File: src/rtl/uart_pkg.sv
// uart_pkg
// Shared definitions for the UART receive and transmit cores.
//   rx_state_t          : receiver state encoding
//   DEFAULT_CLK_PER_BIT : system clocks per bit (100 MHz / 115200 baud)
package uart_pkg;

  localparam int DEFAULT_CLK_PER_BIT = 868;

  typedef enum logic [2:0] {
    ST_IDLE  = 3'd0,
    ST_ARMED = 3'd1,
    ST_START = 3'd2,
    ST_DATA  = 3'd3,
    ST_STOP  = 3'd4
  } rx_state_t;

endpackage

File: src/rtl/sync_2ff.sv
// sync_2ff
// Two-flop synchronizer for bringing asynchronous signals into the clk domain.
// Ports:
//   clk  : system clock
//   rstn : asynchronous active-low reset, loads RESET_VAL into both flops
//   d    : asynchronous input
//   q    : synchronized output
module sync_2ff #(
  parameter int               WIDTH     = 1,
  parameter logic [WIDTH-1:0] RESET_VAL = '1
) (
  input  logic             clk,
  input  logic             rstn,
  input  logic [WIDTH-1:0] d,
  output logic [WIDTH-1:0] q
);

  logic [WIDTH-1:0] meta;

  // Both stages reset to the line's idle value so no false edge appears after reset
  always_ff @(posedge clk or negedge rstn) begin
    if (!rstn) begin
      meta <= RESET_VAL;
      q    <= RESET_VAL;
    end else begin
      meta <= d;
      q    <= meta;
    end
  end

endmodule

File: src/rtl/uart_rx_core.sv
// uart_rx_core
// Request-driven 8N1 UART receiver. A one-cycle r_valid while idle arms the
// receiver for one byte; the byte is delivered with a one-cycle rx_done pulse.
// Ports:
//   clk     : system clock, rising edge
//   rstn    : asynchronous active-low reset
//   rxd     : asynchronous serial line, idle high, LSB first
//   r_valid : one-cycle receive request, honoured only while ready=1
//   ready   : high while idle
//   r_data  : last correctly framed byte, held until the next good frame
//   rx_done : one-cycle pulse, r_data valid in the same cycle
//   ferr    : one-cycle pulse on a stop-bit framing error
module uart_rx_core
  import uart_pkg::*;
#(
  parameter int CLK_PER_BIT = DEFAULT_CLK_PER_BIT
) (
  input  logic       clk,
  input  logic       rstn,
  input  logic       rxd,
  input  logic       r_valid,
  output logic       ready,
  output logic [7:0] r_data,
  output logic       rx_done,
  output logic       ferr
);

  localparam logic [15:0] BIT_LAST  = 16'(CLK_PER_BIT - 1);
  localparam logic [15:0] HALF_LAST = 16'(CLK_PER_BIT / 2 - 1);

  rx_state_t   state, state_next;
  logic [15:0] cnt, cnt_next;
  logic [2:0]  bit_idx, bit_idx_next;
  logic [7:0]  shift_reg, shift_next;
  logic [7:0]  data_next;
  logic        done_next, ferr_next;
  logic        rxd_s, rxd_prev;

  sync_2ff #(
    .WIDTH     (1),
    .RESET_VAL (1'b1)
  ) u_sync (
    .clk  (clk),
    .rstn (rstn),
    .d    (rxd),
    .q    (rxd_s)
  );

  // Registered state, datapath and outputs; ready follows the next state so it
  // rises together with rx_done
  always_ff @(posedge clk or negedge rstn) begin
    if (!rstn) begin
      state     <= ST_IDLE;
      cnt       <= '0;
      bit_idx   <= '0;
      shift_reg <= '0;
      r_data    <= '0;
      rx_done   <= 1'b0;
      ferr      <= 1'b0;
      ready     <= 1'b1;
      rxd_prev  <= 1'b1;
    end else begin
      state     <= state_next;
      cnt       <= cnt_next;
      bit_idx   <= bit_idx_next;
      shift_reg <= shift_next;
      r_data    <= data_next;
      rx_done   <= done_next;
      ferr      <= ferr_next;
      ready     <= (state_next == ST_IDLE);
      rxd_prev  <= rxd_s;
    end
  end

  // Next-state logic. Start detection needs a true 1->0 transition, so a line
  // that is already low when the receiver is armed is ignored until it rises.
  always_comb begin
    state_next   = state;
    cnt_next     = cnt;
    bit_idx_next = bit_idx;
    shift_next   = shift_reg;
    data_next    = r_data;
    done_next    = 1'b0;
    ferr_next    = 1'b0;
    case (state)
      ST_IDLE: begin
        if (r_valid) state_next = ST_ARMED;
      end
      ST_ARMED: begin
        if (rxd_prev && !rxd_s) begin
          cnt_next   = '0;
          state_next = ST_START;
        end
      end
      ST_START: begin
        if (cnt == HALF_LAST) begin
          if (!rxd_s) begin
            cnt_next     = '0;
            bit_idx_next = '0;
            state_next   = ST_DATA;
          end else begin
            // Line went back high before mid start bit: glitch, re-arm
            state_next = ST_ARMED;
          end
        end else begin
          cnt_next = cnt + 16'd1;
        end
      end
      ST_DATA: begin
        if (cnt == BIT_LAST) begin
          cnt_next            = '0;
          shift_next[bit_idx] = rxd_s;
          if (bit_idx == 3'd7) state_next = ST_STOP;
          else                 bit_idx_next = bit_idx + 3'd1;
        end else begin
          cnt_next = cnt + 16'd1;
        end
      end
      ST_STOP: begin
        if (cnt == BIT_LAST) begin
          cnt_next = '0;
          if (rxd_s) begin
            data_next  = shift_reg;
            done_next  = 1'b1;
            state_next = ST_IDLE;
          end else begin
            // Bad stop bit: the request stays pending
            ferr_next  = 1'b1;
            state_next = ST_ARMED;
          end
        end else begin
          cnt_next = cnt + 16'd1;
        end
      end
      default: state_next = ST_IDLE;
    endcase
  end

endmodule

File: config.mk
export PLATFORM = asap7
export DESIGN_NAME = uart_rx_core
export DESIGN_NICKNAME = d
export VERILOG_FILES = /design/src/rtl/uart_pkg.sv /design/src/rtl/sync_2ff.sv /design/src/rtl/uart_rx_core.sv
export SDC_FILE = /design/constraint.sdc
export NUM_CORES = 1
export LEC_CHECK = 0
export ABC_CLOCK_PERIOD_IN_PS = 650
export CORE_ASPECT_RATIO = 0.5
export CORE_MARGIN = 1
export CORE_UTILIZATION = 40
export CORNER = BC
export CTS_BUF_LIST = BUFx16f_ASAP7_75t_R
export CTS_CLUSTER_DIAMETER = 15
export DETAILED_ROUTE_END_ITERATION = 10
export DONT_BUFFER_PORTS = 1
export GPL_TIMING_DRIVEN = 0
export SYNTH_ARGS = -nofsm -noshare
export SYNTH_HDL_FRONTEND = slang
export SYNTH_SLANG_ARGS = --single-unit
File: constraint.sdc
# times in ps, capacitances in fF
create_clock -name clk -period 650 [get_ports clk]
set_clock_uncertainty 20 [all_clocks]
set_input_delay 65 -clock clk [delete_from_list [all_inputs] [get_ports clk]]
set_output_delay 65 -clock clk [all_outputs]
set_load 0.5 [all_outputs]
==> Word-level counts from Yosys, hierarchy flattened <==
Index checks and enable logic that the tools add are counted.
{ "classes": {"add_sub_neg": 2, "magnitude_cmp": 2, "eq_ne": 13, "n_mux": 28, "reduce_logical": 12} }
{ "ops": {"columns": ["op", "count"], "rows": [
  ["2-to-1 mux 16 bit", 4],
  ["one-hot mux 16 bit (3 select lines)", 1],
  ["2-to-1 mux 3 bit", 10],
  ["adder 16 x 1 -> 16 bit, second input constant", 1],
  ["== test 16 x 10 -> 1 bit, second input constant", 1],
  ["== test 16 x 9 -> 1 bit, second input constant", 1],
  ["one-hot mux 3 bit (5 select lines)", 1],
  ["!= test 2 bit, second input constant", 5],
  ["bitwise mux 8 bit", 1],
  ["2-to-1 mux 1 bit", 8],
  ["== test 3 x 2 -> 1 bit, second input constant", 2],
  ["== test 3 bit, second input constant", 2],
  ["logical NOT 3 bit", 2],
  ["one-hot mux 3 bit (2 select lines)", 1],
  ["AND reduction 3 bit", 2],
  ["AND reduction 5 bit", 1],
  ["less-than comparator 3 x 4 -> 1 bit, second input constant", 1],
  ["adder 3 x 1 -> 3 bit, second input constant", 1],
  ["demux 1 bit (select 3 bit)", 1],
  ["== test 3 x 1 -> 1 bit, second input constant", 1],
  [">= comparator 3 x 1 -> 1 bit, second input constant", 1],
  ["!= test 3 bit, second input constant", 1],
  ["nonzero test 3 bit", 1],
  ["logical AND 1 bit", 2],
  ["other kinds (5)", 5]
]} }
{ "word_totals": {"regBits": 44, "inputBits": 4, "output_inout_bits": 11} }

==> Logic depth before layout (Yosys ltp) <==
Gate-level depths: netlist (run 1).
{ "logic_depth": {"depth_word": 5, "mapped_depth": 7, "mapped_depth_nobuf": 5} }

==> By module <==
A second synthesis (run 1) with hierarchy kept.
{ "unflattened": {"hier_cells": 243, "hier_area_um2": 34.919} }
{ "by_module_without_submodules": {"columns": ["module", "instances", "cells_per_inst", "area_per_inst_um2", "seq_area_each_um2"], "rows": [
  ["uart_rx_core", 1, 238, 33.971, 15.921],
  ["sync_2ff", 1, 5, 0.948, 0.758]
]} }

==> Least setup slack after synthesis (run 1) <==
Ideal clock, no wire load.
{ "synth_timing": {"path_type": "reg2reg", "from": "reg cnt[0]", "to": "reg cnt[4]", "setup_time_ps": 5.9, "t_arrival_ps": 238.6, "t_required_ps": 624.1, "slack_ps": 385.5, "stages_incl_launch_ff": 8, "path_buffers": 2, "period_less_slack_ps": 264.5, "cell_sequence": "DFFASRHQNx1 > OR4x1 > OR5x1 > BUFx6f > OA22x2 > OR4x1 > BUFx6f > OA211x2"} }
{ "synth_between": {"elab_chain_cells": 3, "elab_cells_between_ends": 8} }
{ "synth_rtl": {"columns": ["item", "line", "text"], "rows": [
  ["start, declared", "uart_rx_core.sv:32", "logic [15:0] cnt, cnt_next;"],
  ["start signal, assigned", "uart_rx_core.sv:64", "cnt <= cnt_next;"],
  ["adder 16 x 1 -> 16 bit (tied with other cells)", "uart_rx_core.sv:106, uart_rx_core.sv:116, uart_rx_core.sv:132", null],
  ["2-to-1 mux 16 bit (tied with other cells)", "uart_rx_core.sv:96", "if (cnt == HALF_LAST) begin"],
  ["one-hot mux 16 bit (3 select lines) / AND reduction 3 bit (equally long branches)", null, null]
]} }
Parallel ways exist; a longest one is shown, timed or not.
A chain may end at the register's enable or synchronous reset.

==> Worst setup path in the final report (run 1) <==
Same ends and word-level chain as after synthesis.

==> flow_summary.toml, run 1 <==
[worst_setup_path]
start_kind = "flop"
critPathMaxFanout = 10
crit_arrival_ps = 289
cp-end-kind = "flop"
required_ps = 658
critPathKind = "reg -> reg"

[routing]
first_pass_iters = 4
drt_iter0_markers = 64
avgRoutedWirePerCell_um = 1.91
totalWireLength_um = 710
via_per_inst = 7.00
antenna_left = 0
num_vias = 2603
m3_length_um = 356
wl_m2_um = 291
m4_wirelength_um = 46
drc = 0

[sta]
slew_violations = 0
hold_viol_final = 0
fmax_ghz = 3.55
tightest_slew_ps = 141
period_minus_slack_ps = 281
timing.hold.ws_ps = 11.6
fin_crit_sh = 0.433
tns_ps = 0
setup_viol = 0
rsz0062_at_grt = "no"
max-slew-margin-rel = 0.559

[placed_design]
place_hpwl_um = 503
gp_congestion = 0.567
port_buffers = 0

[clock_network]
insertion_delay_ps = 32
cts.sinks = 44
cts_root_buf = "BUFx16f"
cts_buffers = 5
htree_levels = 2
post_cts_resized = 0
cts.clk_slew.worst_paths_ps = 9
cts_tree = "done"
clockBufferDepth = 2

[global_route]
grt_pass1_vias = 2446
grt_start_max_net_pins = 43
gr-usage-all-layers = 0.0643
grt_pass1_wl_mm = 1.16
grt_remaining_overflow = 0

[synthesis]
synth_common_cells = "44 x DFFASRHQNx1, 40 x INVx1, 18 x OR3x1, 17 x OA21x2, 16 x NAND2x1"
syn_inst = 268
async_flop_share = 1.00
yosysTopAreaCell = "DFFASRHQNx1"
synth_top_area_frac = 0.437
seq_area_frac_synth = 0.437
synth_area_leaders = "DFFASRHQNx1 44%, INVx1 4.6%, OA21x2 4.6%"
syn_area_sq_um = 38.1
synth-seq-cells = 44
synth_flop_cell = "DFFASRHQNx1"
avgSynthCellArea_sq_um = 0.142
synth.distinct_cells = 31
ys_warn_count = 1
synth_most_common_cell = "DFFASRHQNx1"

[die]
die_h_um = 8.90
rows = 25
core_area_sq_um = 92.9
die_area_sq_um = 141
die_w_um = 15.8
ios = 15
start_util = 0.410

[pwr]
p_per_area_mw_per_mm2 = 7670
p_leak_uw = 0.0214
ir_drop_v = 0.00230

[layout]
largest_register_ffs = 16
antenna_cells = 0
syn2layout_area_growth_pct = 14.0
nNetsFinal = 325
drive_above_1_share = 0.245

[min_path]
hold_path.class = "reg -> reg"

[flow_run]
cap_viol_max_count = 0

[status]
status = "finished clean"
-- through the flow --
stage	instances	utilization	cell area (sq um)	power, uW	setup slack (ps)
finish	372	0.468	43.5	333	369
global route	372	0.468	43.5	344	361
CTS	371	0.467	43.4	334	370
detailed placement	361	0.446	41.5	218	370
global placement	361	0.446	41.5	218	372
floorplan	311	-	40.0	205	385
-- area by class of cell --
type                       instances  area, sq um
tie                               44         1.92
fill                             483         49.5
clock inverter                     3        0.175
timing repair buffer               3        0.219
clock buffer                       5         1.60
multi-input combinational        168         18.4
inverter                          41         1.81
tap                               50         1.46
buffer                            14         1.17
sequential                        44         16.7
-- cell families (layout without fill, tap and decap cells) --
| family | count (synthesis) | after routing | share of synthesized area |
|---|---|---|---|
| xor+xnor | 2 | 2 | 0.00841 |
| flops | 44 | 44 | 0.437 |
| simple gates | 112 | 112 | 0.281 |
| other cells | 1 | 44 | 0.00115 |
| buf+inv | 55 | 66 | 0.0780 |
| compound gates | 54 | 54 | 0.193 |
-- repair_timing --
| item | CTS | global route |
|---|---|---|
| hold buffers | 2 | 1 |
| hold endpoints to repair | 42 | 1 |
| setup buffers | 0 | 0 |
-- metal layers --
layer,up-vias,share of wire,GRT usage
M1,1001,-,-
M4,13,0.065,0.0166
M5,0,0.023,0.0153
M2,1481,0.41,0.142
M6,0,0,0
M7,-,0,0
M3,108,0.50,0.137
-- cell usage in the layout (no fill, tap or decap), types with 6 or more instances in the layout --
master        n
AND4x1        8
AND2x2       12
AOI21x1       7
OA21x2       17
AND3x1       13
AO31x2        7
INVx1        41
BUFx2        15
TIEHIx1      44
OR4x1        12
OR2x2         6
OR3x1        18
NAND2x1      16
NOR2x1       11
DFFASRHQNx1  44
OR5x1         7
-- final timing paths --
check / depth (start not counted) / endpoint / from / slack [ps]
worst max-delay path: 7 / cnt[4] / cnt[0] / 369
worst min-delay path: 1 / u_sync.q / u_sync.meta / 12
worst max register to register: 7 / cnt[4] / cnt[0] / 369
worst min register to register: 1 / u_sync.q / u_sync.meta / 12
max in group asynchronous: 1 / rxd_prev / rstn / 511
min in group asynchronous: 1 / u_sync.meta / rstn / 12
-- critical path, stage by stage (launching register included) --
cell and delay (ps):
DFFASRHQNx1 55, OR4x1 41, OR5x1 39, BUFx6f 18, OA22x2 23, OR4x1 31, BUFx6f 18, OA211x2 28
-- where the power goes --
group | internal [uW] | switching (uW) | total [uW]
registers | 76.0 | 10.8 | 86.8
clock network | 71.6 | 41.1 | 113
logic | 58.6 | 75.1 | 134
total | 206 | 127 | 333
No activity file was read; power rests on OpenSTA's default activity.
==> run 2, diff against run 1 <==
--- a/config.mk
+++ b/config.mk
@@ -5,7 +5,8 @@
 export SDC_FILE = /design/constraint.sdc
 export NUM_CORES = 1
 export LEC_CHECK = 0
-export ABC_CLOCK_PERIOD_IN_PS = 650
+export ABC_AREA = 1
+export ABC_CLOCK_PERIOD_IN_PS = 257
 export CORE_ASPECT_RATIO = 0.5
 export CORE_MARGIN = 1
 export CORE_UTILIZATION = 40
==> constraint.sdc (replaced) <==
# times in ps, capacitances in fF
create_clock -name clk -period 257 [get_ports clk]
set_clock_uncertainty 20 [all_clocks]
set_input_delay 25.7 -clock clk [delete_from_list [all_inputs] [get_ports clk]]
set_output_delay 25.7 -clock clk [all_outputs]
set_load 0.5 [all_outputs]
==> run 2 against run 1 <==
The flow now finishes with violations (negative hold slack). Largest cell class unchanged. Setup slack lost 350 ps. Routed wire length stayed put. Synthesized area is 20% higher. Total power increased to 3.2 times the previous value. Cell area up 18%. Combinational power grew to 4.2 times the previous value. Clock power rose to 2.5 times the previous value. First-iteration DRC count shrank 11%. Critical path type unchanged.
==> flow_summary.toml, run 2 <==
[worst_setup_path]
cp-end-kind = "flop"
timing.rr.start = "cnt[4]"
start_kind = "flop"
worst_r2r_path_depth = 8
critPathMaxFanout = 10
critPathKind = "reg -> reg"
crit_arrival_ps = 238
r2r_end = "cnt[8]"
critical_path.startpoint = "cnt[4]"
r2r_slack_ps = 15
required_ps = 253
worstSetupEndpoint = "cnt[8]"

[clock_network]
cts_root_buf = "BUFx16f"
cts_tree = "done"
htree_levels = 2
cts_buffers = 5
insertion_delay_ps = 32
clockBufferDepth = 2
cts.clk_slew.worst_paths_ps = 9
post_cts_resized = 0
cts.sinks = 44

[placed_design]
port_buffers = 0
dpl-instance-area_sq_um = 49.2
gp_congestion = 0.552
place_hpwl_um = 550
dpl_worst_slack_ps = 18.0

[sta]
worst_slack_ps = 15.0
slew_violations = 0
period_minus_slack_ps = 242
timing.hold.ws_ps = -0.332
rsz0062_at_grt = "no"
fmax_ghz = 4.13
fin_crit_sh = 0.942
tightest_slew_ps = 165
tns_ps = 0
setup_viol = 0
hold_viol_final = 1
max-slew-margin-rel = 0.484

[synthesis]
synth_common_cells = "61 x NAND2x1, 49 x NOR2x1, 47 x INVx1, 44 x DFFASRHQNx1, 32 x OAI21x1"
avgSynthCellArea_sq_um = 0.134
seq_area_frac_synth = 0.365
ys_warn_count = 1
yosysTopAreaCell = "DFFASRHQNx1"
syn_inst = 342
synth_top_area_frac = 0.365
async_flop_share = 1.00
synth_flop_cell = "DFFASRHQNx1"
synth_most_common_cell = "NAND2x1"
synth_area_leaders = "DFFASRHQNx1 36%, NAND2x1 12%, NOR2x1 9.4%"
synth-seq-cells = 44
synth.distinct_cells = 28
syn_area_sq_um = 45.7

[layout]
largest_register_ffs = 16
final_core_util = 0.468
drive_above_1_share = 0.171
syn2layout_area_growth_pct = 12.3
nNetsFinal = 402
final_common_cell = "NAND2x1"
stdcell_area_sq_um = 51.4
most-common-layout-cells = "61 x NAND2x1, 49 x NOR2x1, 47 x INVx1"
antenna_cells = 0

[die]
ios = 15
core_area_sq_um = 110
rows = 27
die_area_sq_um = 164
die_w_um = 17.1
die_h_um = 9.56
start_util = 0.416

[status]
status = "complete, but fails checks"
violations = "negative hold slack"

[global_route]
gr-usage-all-layers = 0.0582
grt_pass1_vias = 2620
grt_remaining_overflow = 0
grt_start_max_net_pins = 45
grt_pass1_wl_mm = 1.22

[routing]
via_per_inst = 6.07
drt_iter0_markers = 57
antenna_left = 0
avgRoutedWirePerCell_um = 1.57
drc = 0
num_vias = 2744
first_pass_iters = 3
totalWireLength_um = 710

[pwr]
ir_drop_v = 0.00598
total_power_uw = 1070
p_leak_uw = 0.0270
p_per_area_mw_per_mm2 = 20900

[flow_run]
cap_viol_max_count = 0

[min_path]
hold_path.class = "in -> async"
==> run 2: through the flow <==
stage	hold slack (ps)	std cells
2_1_floorplan	-20.1	385
3_3_place_gp	-8.72	439
3_5_place_dp	-7.91	439
4_1_cts	3.00	452
5_1_grt	5.44	452
6_report	-0.332	452
==> run 2: cells by family (layout without fill, tap and decap cells) <==
group | Yosys count | count (layout) | share of synthesized area
AOI/OAI and AO/OA | 62 | 62 | 0.155
other | 1 | 44 | 0.000957
DFF | 44 | 44 | 0.365
buffers and inverters | 67 | 80 | 0.0957
and+or+nand+nor | 158 | 158 | 0.348
xor gates and xnor gates | 10 | 10 | 0.0351
==> run 2: cell type report <==
| cell class | instances | area, sq um |
|---|---|---|
| clock inverters | 2 | 0.146 |
| inverters | 53 | 2.54 |
| flip-flops and latches | 44 | 16.7 |
| plain buffers | 14 | 1.84 |
| multi-input cells | 230 | 24.6 |
| repair buffers | 6 | 0.437 |
| clock buffers | 5 | 1.60 |
| fillers | 554 | 58.5 |
| well taps | 54 | 1.57 |
| tie cells | 44 | 1.92 |
==> run 2: critical path, stage by stage, from the launching register on <==
cell and delay, ps:
DFFASRHQNx1 55, INVx1 24, NAND2x1 14, NOR2x1 11, NAND2x1 15, OAI21x1 14
NAND2x2 31, NAND2x2 22, OAI22x1 12
==> run 2: where the power goes <==
part           internal, uW  switching (uW)  total (uW)
logic                   184             380         563
registers               200            25.1         225
clock network           181             105         286
==> run 2: timing repair <==
item	4_1_cts	5_1_grt
endpoints found under the hold margin	46	0
hold buffers	6	0
setup buffers	0	0
==> run 2: layer usage <==
metal	track usage	vias up	wire length, um
M7	0	-	0
M6	0	0	0
M5	0.0131	0	12
M4	0.0175	8	38
M3	0.120	87	358
M2	0.131	1533	301
M1	-	1116	-
==> run 2: how the worst min path moves through the flow <==
| stage | cells after the start | end |
|---|---|---|
| 2_1_floorplan | 0 | ready |
| 3_3_place_gp | 0 | cnt[6] |
| 3_5_place_dp | 0 | cnt[6] |
| 4_1_cts | 5 | state[0] |
| 5_1_grt | 5 | state[0] |
| 6_report | 1 | cnt[6] |
==> run 3, diff against run 2 <==
--- a/config.mk
+++ b/config.mk
@@ -16,6 +16,7 @@
 export DETAILED_ROUTE_END_ITERATION = 10
 export DONT_BUFFER_PORTS = 1
 export GPL_TIMING_DRIVEN = 0
+export SETUP_SLACK_MARGIN = 50.0
 export SYNTH_ARGS = -nofsm -noshare
 export SYNTH_HDL_FRONTEND = slang
 export SYNTH_SLANG_ARGS = --single-unit
==> run 3 against run 2 <==
The run now ends clean. Sequential share of layout area is 5.3 points lower. Register-to-register slack better by 27 ps. Via count is 15% higher. Combinational power is 57% higher. Worst hold slack better by 3.1 ps. Clock power hardly changed. Count of clock-buffer cells in the layout stayed put.
==> flow_summary.toml, run 3 (synthesis results as in run 2) <==
[status]
status = "finished clean"

[placed_design]
gp_congestion = 0.561
place_hpwl_um = 545
port_buffers = 0

[sta]
fin_crit_sh = 0.837
period_minus_slack_ps = 215
tightest_slew_ps = 155
slew_violations = 0
max-slew-margin-rel = 0.515
timing.hold.ws_ps = 2.74
tns_ps = 0
setup_viol = 0
hold_viol_final = 0
rsz0062_at_grt = "yes"
fmax_ghz = 4.65

[routing]
num_vias = 3147
m3_length_um = 453
drc = 0
avgRoutedWirePerCell_um = 1.60
via_per_inst = 5.98
top_layer_used = "M5"
totalWireLength_um = 840
first_pass_iters = 3
antenna_left = 0
m4_wirelength_um = 52
wl_m2_um = 320
drt_iter0_markers = 69

[global_route]
grt_pass1_vias = 2887
grt_start_max_net_pins = 45
grt_pass1_wl_mm = 1.35
grt_remaining_overflow = 0
gr-usage-all-layers = 0.0643

[die]
die_w_um = 17.1
die_h_um = 9.56
rows = 27
ios = 15
core_area_sq_um = 110
start_util = 0.416
die_area_sq_um = 164

[layout]
multi_input_area_sq_um = 26.7
most-common-layout-cells = "59 x BUFx3, 45 x NAND2x1, 44 x DFFASRHQNx1, 44 x TIEHIx1, 41 x INVx1"
antenna_cells = 0
seq_area_sq_um = 16.7
largest_register_ffs = 16
nNetsFinal = 476
syn2layout_area_growth_pct = 34.2
final_common_cell = "BUFx3"
drive_above_1_share = 0.381
n_fill_cell = 547

[pwr]
p_per_area_mw_per_mm2 = 22600
p_leak_uw = 0.0388
ir_drop_v = 0.00890

[clock_network]
cts_buffers = 5
clockBufferDepth = 2
htree_levels = 2
insertion_delay_ps = 32
cts_tree = "done"
cts.sinks = 44
cts_root_buf = "BUFx16f"
cts.clk_slew.worst_paths_ps = 9

[worst_setup_path]
r2r_slack_ps = 42
cp-end-kind = "flop"
crit_arrival_ps = 212
critPathMaxFanout = 6
start_kind = "flop"
required_ps = 254
critPathKind = "reg -> reg"

[min_path]
hold_path.class = "in -> async"

[flow_run]
cap_viol_max_count = 0
==> run 3: per-stage QoR <==
step / area [sq um] / util / setup WS, ps / cells / total power (uW)
2_1_floorplan: 48.3 / - / 42.5 / 385 / 765
3_3_place_gp: 49.8 / 0.454 / 23.2 / 439 / 809
3_5_place_dp: 49.8 / 0.454 / 22.5 / 439 / 814
4_1_cts: 57.1 / 0.520 / 43.1 / 497 / 1280
5_1_grt: 61.3 / 0.558 / 36.2 / 526 / 1430
6_report: 61.3 / 0.558 / 42.0 / 526 / 1380
==> run 3: layer usage <==
layer | track usage | vias up
M7 | 0 | -
M5 | 0.0147 | 0
M6 | 0 | 0
M4 | 0.0182 | 13
M2 | 0.141 | 1772
M1 | - | 1261
M3 | 0.137 | 101
==> run 3: cell type report <==
type,instances,area share
Buffer,14,0.0340
Tap cell,54,0.0257
Clock inverter,2,0.00238
Inverter,53,0.0440
Clock buffer,5,0.0261
Multi-Input combinational cell,230,0.435
Timing Repair Buffer,80,0.130
Tie cell,44,0.0314
Sequential cell,44,0.272
==> run 3: path summary, 6_finish.rpt <==
path | start | end | depth (start not counted)
worst max-delay path | cnt[1] | cnt[13] | 8
worst min-delay path | rstn | cnt[3] | 1
worst max register to register | cnt[1] | cnt[13] | 8
worst min register to register | u_sync.meta | u_sync.q | 1
max in group asynchronous | rstn | rxd_prev | 1
min in group clk | r_valid | state[0] | 5
==> run 3: timing repair <==
item | CTS | global route
endpoints found under the setup margin | 39 | 37
hold endpoints to repair | 46 | 0
cloned | 2 | 2
setup buffers | 43 | 27
pin swaps | 28 | 40
gates resized for setup | 14 | 35
hold buffers | 6 | 0
==> run 3: critical path: stages, from the launching register on <==
cell,delay (ps)
DFFASRHQNx1,42
BUFx3,18
NOR2x2,10
BUFx6f,15
NAND2x2,16
NOR3x2,22
NAND3x1,19
XOR2x2,25
OAI21x1,9
==> run 3: power by group <==
group	internal (uW)	switching, uW	total (uW)
Sequential	200	14.0	214
Combinational	395	489	885
Clock	181	105	286
Total	776	608	1380
